==> src/rtl/fp_sqrt_iter_if.sv <==
// Request/response bundle for fp_sqrt_iter. The rem signal exists only when
// FP_SQRT_ITER_REM_EN is defined.
interface fp_sqrt_iter_if #(
  parameter int WIDTH      = 32,
  parameter int FRAC_WIDTH = 16
);
  localparam int ITERS = (WIDTH + FRAC_WIDTH + 1) / 2;

  logic             go;
  logic [WIDTH-1:0] in;
  logic [WIDTH-1:0] out;
  logic             done;
  logic             busy;

`ifdef FP_SQRT_ITER_REM_EN
  logic [ITERS:0]   rem;

  modport master (output go, output in, input out, input done, input busy, input rem);
  modport slave  (input go, input in, output out, output done, output busy, output rem);
`else
  modport master (output go, output in, input out, input done, input busy);
  modport slave  (input go, input in, output out, output done, output busy);
`endif
endinterface

==> src/rtl/fp_sqrt_iter.sv <==
// Unsigned fixed-point square root, restoring radix-2 digit recurrence, DIGITS_PER_CYCLE bits per cycle.
// Define FP_SQRT_ITER_REM_EN to expose the final remainder (radicand - root^2) on bus.rem.
module fp_sqrt_iter #(
  parameter int WIDTH            = 32,
  parameter int INT_WIDTH        = 16,
  parameter int FRAC_WIDTH       = 16,
  parameter int DIGITS_PER_CYCLE = 1
) (
  input  logic          clk,
  input  logic          reset,
  fp_sqrt_iter_if.slave bus
);
  localparam int R       = ((WIDTH + FRAC_WIDTH + 1) / 2) * 2;
  localparam int ITERS   = R / 2;
  localparam int D_SAFE  = (DIGITS_PER_CYCLE < 1) ? 1 : DIGITS_PER_CYCLE;
  localparam int N       = (ITERS + D_SAFE - 1) / D_SAFE;
  localparam int CNT_W   = (N > 1) ? $clog2(N) : 1;
  localparam logic [CNT_W-1:0] CNT_LAST = CNT_W'(N - 1);

  if ((INT_WIDTH + FRAC_WIDTH != WIDTH) || (DIGITS_PER_CYCLE < 1) ||
      (DIGITS_PER_CYCLE > ITERS)) begin : g_param_check
    $error("fp_sqrt_iter: illegal parameters WIDTH=%0d INT_WIDTH=%0d FRAC_WIDTH=%0d DIGITS_PER_CYCLE=%0d",
           WIDTH, INT_WIDTH, FRAC_WIDTH, DIGITS_PER_CYCLE);
  end

  typedef enum logic [1:0] {S_IDLE, S_BUSY, S_DONE} state_t;

  state_t             state_reg, state_next;
  logic [R-1:0]       rad_reg, rad_w, rad_load;
  logic [ITERS+1:0]   rem_reg, rem_w, rem_try, trial;
  logic [ITERS-1:0]   root_reg, root_w;
  logic [CNT_W-1:0]   cnt_reg;
  logic [WIDTH-1:0]   out_reg;
  logic               accept;
  logic               last_cycle;

  // Radicand is the operand scaled by 2^FRAC_WIDTH, zero-extended to R bits.
  assign rad_load = R'(bus.in) << FRAC_WIDTH;

  always_comb begin
    state_next = state_reg;
    accept     = 1'b0;
    last_cycle = 1'b0;
    case (state_reg)
      S_IDLE: begin
        if (bus.go) begin
          accept     = 1'b1;
          state_next = S_BUSY;
        end
      end
      S_BUSY: begin
        if (cnt_reg == CNT_LAST) begin
          last_cycle = 1'b1;
          state_next = S_DONE;
        end
      end
      S_DONE: begin
        if (bus.go) begin
          accept     = 1'b1;
          state_next = S_BUSY;
        end else begin
          state_next = S_IDLE;
        end
      end
      default: state_next = S_IDLE;
    endcase
  end

  // Chained restoring steps; steps beyond ITERS on the final cycle pass through untouched.
  always_comb begin
    rad_w   = rad_reg;
    rem_w   = rem_reg;
    root_w  = root_reg;
    rem_try = '0;
    trial   = '0;
    for (int i = 0; i < D_SAFE; i++) begin
      if (int'(cnt_reg) * D_SAFE + i < ITERS) begin
        rem_try = {rem_w[ITERS-1:0], rad_w[R-1 -: 2]};
        trial   = {root_w, 2'b01};
        root_w  = root_w << 1;
        if (rem_try >= trial) begin
          rem_w     = rem_try - trial;
          root_w[0] = 1'b1;
        end else begin
          rem_w = rem_try;
        end
        rad_w = rad_w << 2;
      end
    end
  end

  always_ff @(posedge clk or negedge reset) begin
    if (!reset) begin
      state_reg <= S_IDLE;
      rad_reg   <= '0;
      rem_reg   <= '0;
      root_reg  <= '0;
      cnt_reg   <= '0;
      out_reg   <= '0;
    end else begin
      state_reg <= state_next;
      if (accept) begin
        rad_reg  <= rad_load;
        rem_reg  <= '0;
        root_reg <= '0;
        cnt_reg  <= '0;
      end else if (state_reg == S_BUSY) begin
        rad_reg  <= rad_w;
        rem_reg  <= rem_w;
        root_reg <= root_w;
        cnt_reg  <= cnt_reg + 1'b1;
      end
      if (last_cycle) begin
        out_reg <= WIDTH'(root_w);
      end
    end
  end

`ifdef FP_SQRT_ITER_REM_EN
  logic [ITERS:0] rem_out_reg;

  always_ff @(posedge clk or negedge reset) begin
    if (!reset) begin
      rem_out_reg <= '0;
    end else if (last_cycle) begin
      rem_out_reg <= rem_w[ITERS:0];
    end
  end

  assign bus.rem = rem_out_reg;
`endif

  assign bus.out  = out_reg;
  assign bus.done = (state_reg == S_DONE);
  assign bus.busy = (state_reg == S_BUSY);
endmodule

==> src/flat_wrapper.sv <==
// flat-port wrapper written by rule: the top's interface ports become plain ports
module fp_sqrt_iter_flat 
#(
  parameter int WIDTH            = 32,
  parameter int INT_WIDTH        = 16,
  parameter int FRAC_WIDTH       = 16,
  parameter int DIGITS_PER_CYCLE = 1
)
  (clk, reset, bus_go, bus_in, bus_out, bus_done, bus_busy);
  fp_sqrt_iter_if #(.WIDTH(WIDTH), .FRAC_WIDTH(FRAC_WIDTH)) bus_i ();
  input  logic clk;
  input  logic reset;
  input wire logic [$bits(bus_i.go)-1:0] bus_go;
  input wire logic [$bits(bus_i.in)-1:0] bus_in;
  output wire logic [$bits(bus_i.out)-1:0] bus_out;
  output wire logic [$bits(bus_i.done)-1:0] bus_done;
  output wire logic [$bits(bus_i.busy)-1:0] bus_busy;
  assign bus_i.go = bus_go;
  assign bus_i.in = bus_in;
  assign bus_out = bus_i.out;
  assign bus_done = bus_i.done;
  assign bus_busy = bus_i.busy;
  fp_sqrt_iter #(.WIDTH(WIDTH), .INT_WIDTH(INT_WIDTH), .FRAC_WIDTH(FRAC_WIDTH), .DIGITS_PER_CYCLE(DIGITS_PER_CYCLE)) u_core (.clk(clk), .reset(reset), .bus(bus_i));
endmodule
==> config.mk <==
export PLATFORM = asap7
export DESIGN_NAME = fp_sqrt_iter_flat
export DESIGN_NICKNAME = d
export VERILOG_FILES = /design/src/rtl/fp_sqrt_iter_if.sv /design/src/rtl/fp_sqrt_iter.sv /design/src/flat_wrapper.sv
export SDC_FILE = /design/constraint.sdc
export NUM_CORES = 1
export LEC_CHECK = 0
export BUFFER_PORTS_ARGS = -buffer_cell BUFx4_ASAP7_75t_R
export CORE_ASPECT_RATIO = 1.5
export CORE_MARGIN = 0.5
export CORE_UTILIZATION = 30
export CORNER = TC
export CTS_BUF_LIST = BUFx2_ASAP7_75t_R BUFx4_ASAP7_75t_R BUFx8_ASAP7_75t_R
export CTS_CLUSTER_SIZE = 14
export DETAILED_ROUTE_END_ITERATION = 10
export SYNTH_ARGS = -nofsm -noshare
export SYNTH_HDL_FRONTEND = slang
export SYNTH_SLANG_ARGS = --single-unit
==> constraint.sdc <==
# times in ps, capacitances in fF
create_clock -name clk -period 600 [get_ports clk]
set_input_delay 60 -clock clk [delete_from_list [all_inputs] [get_ports clk]]
set_output_delay 60 -clock clk [all_outputs]
set_load 5 [all_outputs]
==> metrics.md, run 1 <==
| Metric | Value |
|---|---|
| Status | `finished, final reports clean` |
| Die area | `390 um^2` |
| Max reg flops | `32` |
| Fmax | `2050 MHz` |
| Clk slew on worst S/H paths | `23 ps` |
| Mapped Cells | `721` |
| Fin Hold WS | `between 20 and 30 ps` |
| Rel. slew slack | `32.2%` |
| GPL Wtd Cong | `0.558` |
| Nets | `about 900` |
| # port buffers | `60` |
| Area grow syn2layout | `14.5%` |
| Hold depth | `2` |
| WP data required | `~650 ps` |
| Final wirelength | `2160 um` |
| Hold buffer count at CTS | `0` |
| DR DRC count | `0` |
| Min Tclk post-route | `487 ps` |
| Ys Warns | `1` |
| Cell repeated most along the worst path | `INVx1` |
| Slowest stage delay, CP | `78 ps` |
| Overall power | `1.88 mW` |
| Total number of vias | `about 7k` |
| Vias in the first global route | `6,620` |
| RSZ-0062 raised after global routing | `false` |
| Final hold vios | `0` |
| Post-CTS setup buffers | `0` |
| First-pass GRT wire length | `3420 um` |
| Slowest CP cell | `OA21x2` |
| Register bit count reported by yosys | `approximately 110` |
| Total grt overflow | `0` |
| Asr flop ratio synth | `100%` |
| IO Count | `69` |
| HPWL after DPL | `1550 um` |
| CTS tree | `done` |
| Worst reg2reg setup slack | `113 ps` |
| CTS Buf Count | `9` |
| ANT cells | `0` |
| Die height | `~24 um` |
| TritonCTS Sinks | `111` |
| Root Buffer | `BUFx8` |
| Die W | `16.3 um` |
| H-tree Lvls | `3` |
| Mean post-synth cell area | `0.146 um^2` |
| Pwr dens | `15,600 mW/mm^2` |
| Share of cells above drive strength 1 | `31.1%` |
| Yosys top cell by area | `DFFASRHQNx1` |
| Clock Skews | `4.87 ps` |
| Endpoints failing setup | `0` |
| Clock tree buffer depth | `2` |
| Final Max Slew Viols | `0` |
| Synth top area share | `40.0%` |
| WL/cell | `between 2 and 2.5 um` |
| Primary FF master, synth | `DFFASRHQNx1` |
| Peak supply drop | `4.10 mV` |
| Crit share post-route | `81.1%` |
| Setup_tns | `0 ps` |
| Iteration-0 DRC count of the detailed router | `134` |
| Vias per cell | `6.74` |
| GRT Overall Usage | `under 10%` |
| Crit end category | `flip-flop` |
| Core area | `345 um^2` |
| Fill cells | `1,642` |
| Hold Path Class | `in2reg` |
| Worst-Skew Late Latency | `about 58 ps` |
| Worst slew pin tran | `217 ps` |
| Final Cell Area | `120 um^2` |
| Crit-path max FO | `40` |
| Lkg Pwr | `75.9 nW` |
| Rows | `84` |
| Max_cap viols | `0` |
| Crit path DAT | `539 ps` |
| CP Class | `reg2reg` |
| Crit path cell chain | `INVx1 -> NAND2x1 -> BUFx3 -> INVx1 -> OA21x2 -> OR2x2 -> INVx1 -> BUFx3 -> AO32x1 -> OR3x1` |
| Routed Antenna Nets | `0` |
| CTS resizes | `0` |
| Largest net degree at the start of global routing | `85` |
| CP startpoint kind | `flip-flop` |
| Initial core utilization | `30.4%` |
| R2R cell count | `10` |
| DP Area | `118 um^2` |
| Cell variety after synth | `42` |
| Synth area leaders | `DFFASRHQNx1 40%, AND2x2 5.7%, AOI211x1 5.2%, OA21x2 4.6%, AO21x1 4.1%` |
| Mapped cell area | `about 110 um^2` |
| 1st-pass router iterations | `4` |
| Sequential cell area fraction in the yosys report | `40.0%` |
## final timing paths
kind,startpoint,to
max,u_core.state_reg[0],u_core.rem_reg[22]
min,bus_in[19],u_core.rad_reg[35]
max reg2reg,u_core.state_reg[0],u_core.rem_reg[22]
min reg2reg,u_core.cnt_reg[2],u_core.cnt_reg[2]
max in group asynchronous,reset,u_core.rem_reg[17]
min in group asynchronous,reset,u_core.cnt_reg[0]
## stage by stage
step | instances | setup WS (ps) | utilization (%)
floorplan | 838 | 199 | -
global placement | 1022 | 129 | 34.1
detailed placement | 1022 | 125 | 34.1
CTS | 1037 | 119 | 34.8
global route | 1037 | 94.7 | 34.8
finish | 1037 | 113 | 34.8
## final cells by class
type / instances / area (um^2) / share of cell area (%)
clock buffers: 10 / 1.75 / 1.45
clock inverters: 5 / 0.714 / 0.594
inverters: 78 / 3.41 / 2.83
multi-input cells: 478 / 55.4 / 46.0
flip-flops and latches: 111 / 42.1 / 35.0
well taps: 168 / 4.90 / 4.07
tie cells: 119 / 5.21 / 4.33
repair buffers: 68 / 6.88 / 5.72
## critical path: cells and delay by family (launching register included)
kind,cells,cell delay [ps]
simple gates,3,99
buf+inv,5,165
flops,1,76
compound gates,2,126
## cells in the mapped netlist, types with 7 or more instances
cell type      n
AND2x2        68
AND3x1        18
AND4x1         8
AO21x1        49
AO22x1        30
AO22x2        18
AO32x1        12
AOI211x1      31
BUFx2         44
DFFASRHQNx1  111
INVx1         78
NAND2x1       31
NOR2x1        11
OA211x2        9
OA21x2        47
OAI21x1        9
OAI22x1        8
OR2x2          7
OR3x1         38
XNOR2x1       24
XNOR2x2       25
## where the power goes
part	internal (mW)	switching (mW)	leakage, nW	total, mW
logic	0.648	0.591	53.9	1.24
registers	0.382	0.118	19.0	0.500
clock network	0.0620	0.0799	3.02	0.142
## kinds of logic after synthesis
kind of cell	share of synthesized area (%)
XOR/XNOR	8.11
flip-flops	40.0
adder cells (fa/ha/maj)	0.319
AND/OR/NAND/NOR	17.1
buffers and inverters	7.18
AO/OA/AOI/OAI	27.2
other	0.0832
## per-layer routing
metal | up-vias | global-route usage [%] | wire length (um)
M3 | 289 | 16.2 | 1240
M5 | 0 | 1.35 | 27
M2 | 4033 | 14.4 | 764
M1 | 2630 | - | -
M6 | 0 | 0 | 0
M7 | - | 0 | 0
M4 | 33 | 1.43 | 134
## layout by cell type, fill, tap and decap left out, drive strengths merged, types with 11 or more instances in the layout
cell       Yosys  routed
AOI211        31      31
AO21          49      49
DFFASRHQN    111     111
XNOR2         49      49
AND2          69      69
NAND2         31      31
TIEHI          1     111
OA21          47      47
NOR2          11      11
OR3           39      39
AO32          12      12
BUF           52      78
AO22          48      48
AND3          18      18
INV           78      82
Note: power is estimated with default switching activity, not from simulation.
==> run 2, diff against run 1 <==
==> constraint.sdc (replaced) <==
# times in ps, capacitances in fF
create_clock -name clk -period 400 [get_ports clk]
set_input_delay 40 -clock clk [delete_from_list [all_inputs] [get_ports clk]]
set_output_delay 40 -clock clk [all_outputs]
set_load 5 [all_outputs]
==> metrics.md, run 2 (synthesized netlist as in run 1, its figures left out) <==
| Metric | Value |
|---|---|
| CTS Buf Count | `9` |
| Die W | `16.3 um` |
| Clock tree buffer depth | `2` |
| CTS tree | `done` |
| DR DRC count | `0` |
| WL M4 | `142 um` |
| Rows | `84` |
| PnR worst setup slack | `4.07 ps` |
| Area grow syn2layout | `20.4%` |
| Nets | `969` |
| Iteration-0 DRC count of the detailed router | `166` |
| ANT cells | `0` |
| Fill cells | `1,675` |
| IO Count | `69` |
| Status | `finished, final reports clean` |
| Commonest non-fill, non-tap cells in the layout | `111 x DFFASRHQNx1, 111 x TIEHIx1, 77 x INVx1` |
| Die height | `23.9 um` |
| Multi-input logic area | `approximately 56 um^2` |
| Min Tclk post-route | `396 ps` |
| Peak supply drop | `a little under 6 mV` |
| Routed Antenna Nets | `0` |
| Crit end category | `flip-flop` |
| Hold depth | `2` |
| Fmax | `2530 MHz` |
| Hold Path Class | `in2reg` |
| CP Class | `reg2reg` |
| Fin Hold WS | `roughly 6.5 ps` |
| TritonCTS Sinks | `111` |
| RSZ-0062 raised after global routing | `true` |
| Total number of vias | `7,261` |
| Vias per cell | `6.57` |
| Clk slew on worst S/H paths | `21 ps` |
| GRT Overall Usage | `7.26%` |
| Register Area | `42.1 um^2` |
| Routed wl M3 | `1270 um` |
| Die area | `390 um^2` |
| Initial core utilization | `30.4%` |
| Final Max Slew Viols | `0` |
| Vias in the first global route | `between 6k and 7k` |
| WL/cell | `2.03 um` |
| R2R cell count | `12` |
| Lkg Pwr | `85.3 nW` |
| Clock Skews | `4.21 ps` |
| Share of cells above drive strength 1 | `36.2%` |
| Max_cap viols | `0` |
| Root Buffer | `BUFx8` |
| Wire length on M2 | `798 um` |
| HPWL after DPL | `1610 um` |
| Worst slew pin tran | `~150 ps` |
| Crit share post-route | `between 90% and 100%` |
| Final wirelength | `2250 um` |
| 1st-pass router iterations | `4` |
| H-tree Lvls | `3` |
| Max reg flops | `32` |
| First-pass GRT wire length | `3540 um` |
| WP data required | `443 ps` |
| Final hold vios | `0` |
| Crit path DAT | `439 ps` |
| CP startpoint kind | `flip-flop` |
| Total grt overflow | `0` |
| Largest net degree at the start of global routing | `74` |
| Pwr dens | `approximately 24,000 mW/mm^2` |
| Endpoints failing setup | `0` |
| # port buffers | `60` |
| GPL Wtd Cong | `0.579` |
| Core area | `345 um^2` |
| Rel. slew slack | `54.2%` |
| Pre-CTS setup slack | `-4.86 ps` |
| Crit-path max FO | `3` |
| Worst-Skew Late Latency | `60 ps` |
## run 2: changes by cell type in the layout (fill, tap and decap cells not counted), sizes merged
cell,before,now
BUF,78,145
CKINVDC,1,0
INV,82,84
OR3,39,40
## run 2: power breakdown
part	switching (mW)	total, mW	internal [mW]	leakage, nW
combinational	0.983	2.09	1.10	63.3
sequential	0.127	0.699	0.572	19.0
clock	0.122	0.215	0.0932	3.03
## run 2: per-stage QoR
step | util (%) | setup TNS, ps | instance area [um^2] | total power [mW] | cells
after floorplan | - | -0.624 | 110 | 2.40 | 838
after global placement | 35.7 | 0 | 123 | 2.75 | 1082
after detailed placement | 35.7 | -7.53 | 123 | 2.76 | 1082
after CTS | 36.5 | 0 | 126 | 2.99 | 1101
after global routing | 36.7 | -24.3 | 127 | 3.12 | 1106
final | 36.7 | 0 | 127 | 3.00 | 1106
## run 2: what timing repair did
action	in CTS	in global routing
gates resized for setup	1	3
setup endpoints to repair	3	17
endpoints found under the hold margin	8	0
cloned	0	1
setup buffers	2	4
hold buffers	1	0
pin swaps	7	18
## run 2: worst max-delay path: stages (launching register included)
cell	delay [ps]
DFFASRHQNx1	65
NAND2x1	21
INVx1	14
FAx1	31
OR2x2	29
AO221x1	32
AND4x1	41
OA21x2	29
OR4x1	23
AO21x1	20
AND3x1	29
XNOR2x1	23
AO22x2	21
## run 2: metal layers
metal | GRT usage, % | up-vias | share of wire [%]
M3 | 16.8 | 285 | 56
M4 | 1.79 | 36 | 6.3
M5 | 1.67 | 0 | 1.6
M7 | 0 | - | 0
M6 | 0 | 0 | 0
M1 | - | 2770 | -
M2 | 14.6 | 4170 | 35
## run 2: final timing paths
path | start | end | slack [ps]
setup reg to reg | u_core.rad_reg[47] | u_core.rem_reg[23] | 4
max in group asynchronous | reset | u_core.rem_reg[17] | 282
setup / recovery | u_core.rad_reg[47] | u_core.rem_reg[23] | 4
hold reg to reg | u_core.cnt_reg[2] | u_core.cnt_reg[2] | 62
hold / removal | bus_in[3] | u_core.rad_reg[19] | 6
min in group asynchronous | reset | u_core.state_reg[1] | 10
## run 2: area by class of cell
| cell class | count | area share, % |
|---|---|---|
| clock buffers | 10 | 1.38 |
| clock inverters | 6 | 0.426 |
| inverters | 78 | 2.71 |
| multi-input cells | 479 | 44.1 |
| flip-flops and latches | 111 | 33.2 |
| well taps | 168 | 3.87 |
| tie cells | 119 | 4.11 |
| repair buffers | 135 | 10.2 |
==> run 3, diff against run 2 <==
--- a/config.mk
+++ b/config.mk
@@ -11,8 +11,8 @@
 export CORE_UTILIZATION = 30
 export CORNER = TC
 export CTS_BUF_LIST = BUFx2_ASAP7_75t_R BUFx4_ASAP7_75t_R BUFx8_ASAP7_75t_R
-export CTS_CLUSTER_SIZE = 14
 export DETAILED_ROUTE_END_ITERATION = 10
+export RECOVER_POWER = 100
 export SYNTH_ARGS = -nofsm -noshare
 export SYNTH_HDL_FRONTEND = slang
 export SYNTH_SLANG_ARGS = --single-unit
==> constraint.sdc (replaced) <==
# times in ps, capacitances in fF
create_clock -name clk -period 340 [get_ports clk]
set_input_delay 34 -clock clk [delete_from_list [all_inputs] [get_ports clk]]
set_output_delay 34 -clock clk [all_outputs]
set_load 5 [all_outputs]
==> metrics.md, run 3 (synthesized netlist as in run 1, its figures left out) <==
| Metric | Value |
|---|---|
| Status | `finished with violations` |
| Failing checks | `setup timing` |
| 1st-pass router iterations | `4` |
| Crit share post-route | `115%` |
| Rows | `84` |
| Peak supply drop | `between 6 and 7 mV` |
| Share of cells above drive strength 1 | `43.1%` |
| Commonest non-fill, non-tap cells in the layout | `141 x BUFx3, 111 x DFFASRHQNx1, 111 x TIEHIx1` |
| Die area | `390 um^2` |
| Total grt overflow | `0` |
| Routed wl M3 | `1370 um` |
| CP startpoint kind | `flip-flop` |
| Hold EP | `u_core.rad_reg[46]` |
| CTS tree | `done` |
| Wire length on M2 | `between 800 and 900 um` |
| Fin Hold WS | `~2.1 ps` |
| Overall power | `3.82 mW` |
| Endpoints failing setup | `49` |
| Slowest stage delay, CP | `64 ps` |
| Vias per cell | `6.48` |
| First-pass GRT wire length | `3810 um` |
| Crit path DAT | `434 ps` |
| Min Tclk post-route | `392 ps` |
| CTS Buf Count | `9` |
| Commonest non-fill, non-tap cell in the layout | `BUFx3` |
| Initial core utilization | `30.4%` |
| Core area | `345 um^2` |
| Vias in the first global route | `7,593` |
| WP data required | `roughly 380 ps` |
| Worst-Skew Late Latency | `around 60 ps` |
| Final hold vios | `0` |
| CP Class | `reg2reg` |
| Clock Skews | `4.83 ps` |
| Largest net degree at the start of global routing | `63` |
| Pre-CTS setup slack | `-65.1 ps` |
| Lkg Pwr | `97.4 nW` |
| Crit end category | `flip-flop` |
| Reg-to-reg endpoint | `u_core.rem_reg[17]` |
| Max_cap viols | `0` |
| WL/cell | `1.96 um` |
| Final Cell Area | `about 140 um^2` |
| Total number of vias | `7,879` |
| DR DRC count | `0` |
| Hold Crit Start | `bus_in[30]` |
| Routed Antenna Nets | `0` |
| Area grow syn2layout | `30.0%` |
| Crit path cell chain | `NAND2x1 -> INVx1 -> FAx1 -> OR2x2 -> AO221x1 -> AND5x2 -> OA21x2 -> OR3x1 -> XOR2x2 -> AND2x4 -> XNOR2x1 -> AO22x2` |
| TritonCTS Sinks | `111` |
| Post-Layout Cell Count | `1,215` |
| Rel. slew slack | `5.09%` |
| Worst reg2reg setup slack | `-52 ps` |
| Die W | `16.3 um` |
| Iteration-0 DRC count of the detailed router | `142` |
| Worst Path Buf+Inv | `1` |
| Final Max Slew Viols | `0` |
| ANT cells | `0` |
| Hold depth | `2` |
| Worst slew pin tran | `304 ps` |
| GRT Overall Usage | `7.77%` |
| DP Area | `131 um^2` |
| R2R cell count | `12` |
| Fmax | `about 2600 MHz` |
| Worst r2r src | `u_core.rad_reg[46]` |
| Nets | `approximately 1.1k` |
| Die height | `approximately 24 um` |
| H-tree Lvls | `3` |
| Pwr dens | `27,900 mW/mm^2` |
| RSZ-0062 raised after global routing | `true` |
| Setup_tns | `-1176 ps` |
| Clock tree buffer depth | `2` |
| Final wirelength | `2390 um` |
| PnR worst setup slack | `-51.7 ps` |
| Hold Path Class | `in2reg` |
| Slowest CP cell | `DFFASRHQNx1` |
| IO Count | `69` |
| HPWL after DPL | `1780 um` |
| # port buffers | `60` |
| Max reg flops | `32` |
| GPL Wtd Cong | `roughly 0.58` |
| Delay-heaviest family, CP | `simple AND/OR/NAND/NOR gates` |
| Clk slew on worst S/H paths | `21 ps` |
| Post-layout util | `39.6%` |
| Crit-path max FO | `3` |
| Root Buffer | `BUFx8` |
| Post-Place Cells | `1,164` |
| WL M4 | `111 um` |
==> run 3: area by class of cell <==
type | count | area, um^2
Fill cell | 1687 | 209
Tap cell | 168 | 4.90
Clock inverter | 7 | 1.28
Sequential cell | 111 | 42.1
Inverter | 78 | 3.43
Clock buffer | 9 | 1.57
Multi-Input combinational cell | 478 | 56.1
Timing Repair Buffer | 245 | 22.1
Tie cell | 119 | 5.21
==> run 3: repair_timing <==
action,CTS,global route
gates cloned,0,0
hold endpoints to repair,36,0
pin swaps,19,5
hold buffers,30,0
gates resized for setup,2,0
setup buffers,5,0
endpoints found under the setup margin,25,26
==> run 3: worst max-delay path by stage <==
stage | start | end | slack (ps) | cells past startpoint
2_1_floorplan | u_core.rad_reg[47] | u_core.rem_reg[21] | -60 | 12
3_3_place_gp | u_core.rad_reg[47] | u_core.rem_reg[21] | -60 | 12
3_5_place_dp | u_core.rad_reg[47] | u_core.rem_reg[21] | -65 | 12
4_1_cts | u_core.rad_reg[46] | u_core.rem_reg[21] | -53 | 12
5_1_grt | u_core.rem_reg[0] | u_core.rem_reg[12] | -63 | 10
6_report | u_core.rad_reg[46] | u_core.rem_reg[17] | -52 | 12
==> run 3: routing by layer <==
| metal | vias up | part of all wire, % | track usage, % |
|---|---|---|---|
| M5 | 0 | 2.4 | 1.85 |
| M1 | 2983 | - | - |
| M4 | 45 | 4.7 | 1.55 |
| M6 | 0 | 0 | 0 |
| M3 | 313 | 57 | 18.2 |
| M2 | 4538 | 35 | 15.6 |
| M7 | - | 0 | 0 |
==> run 3: power breakdown <==
| group | internal (mW) | total, mW | leakage, nW | switching, mW |
|---|---|---|---|---|
| Clock | 0.102 | 0.252 | 2.92 | 0.150 |
| Combinational | 1.53 | 2.76 | 75.5 | 1.23 |
| Sequential | 0.673 | 0.810 | 19.0 | 0.137 |
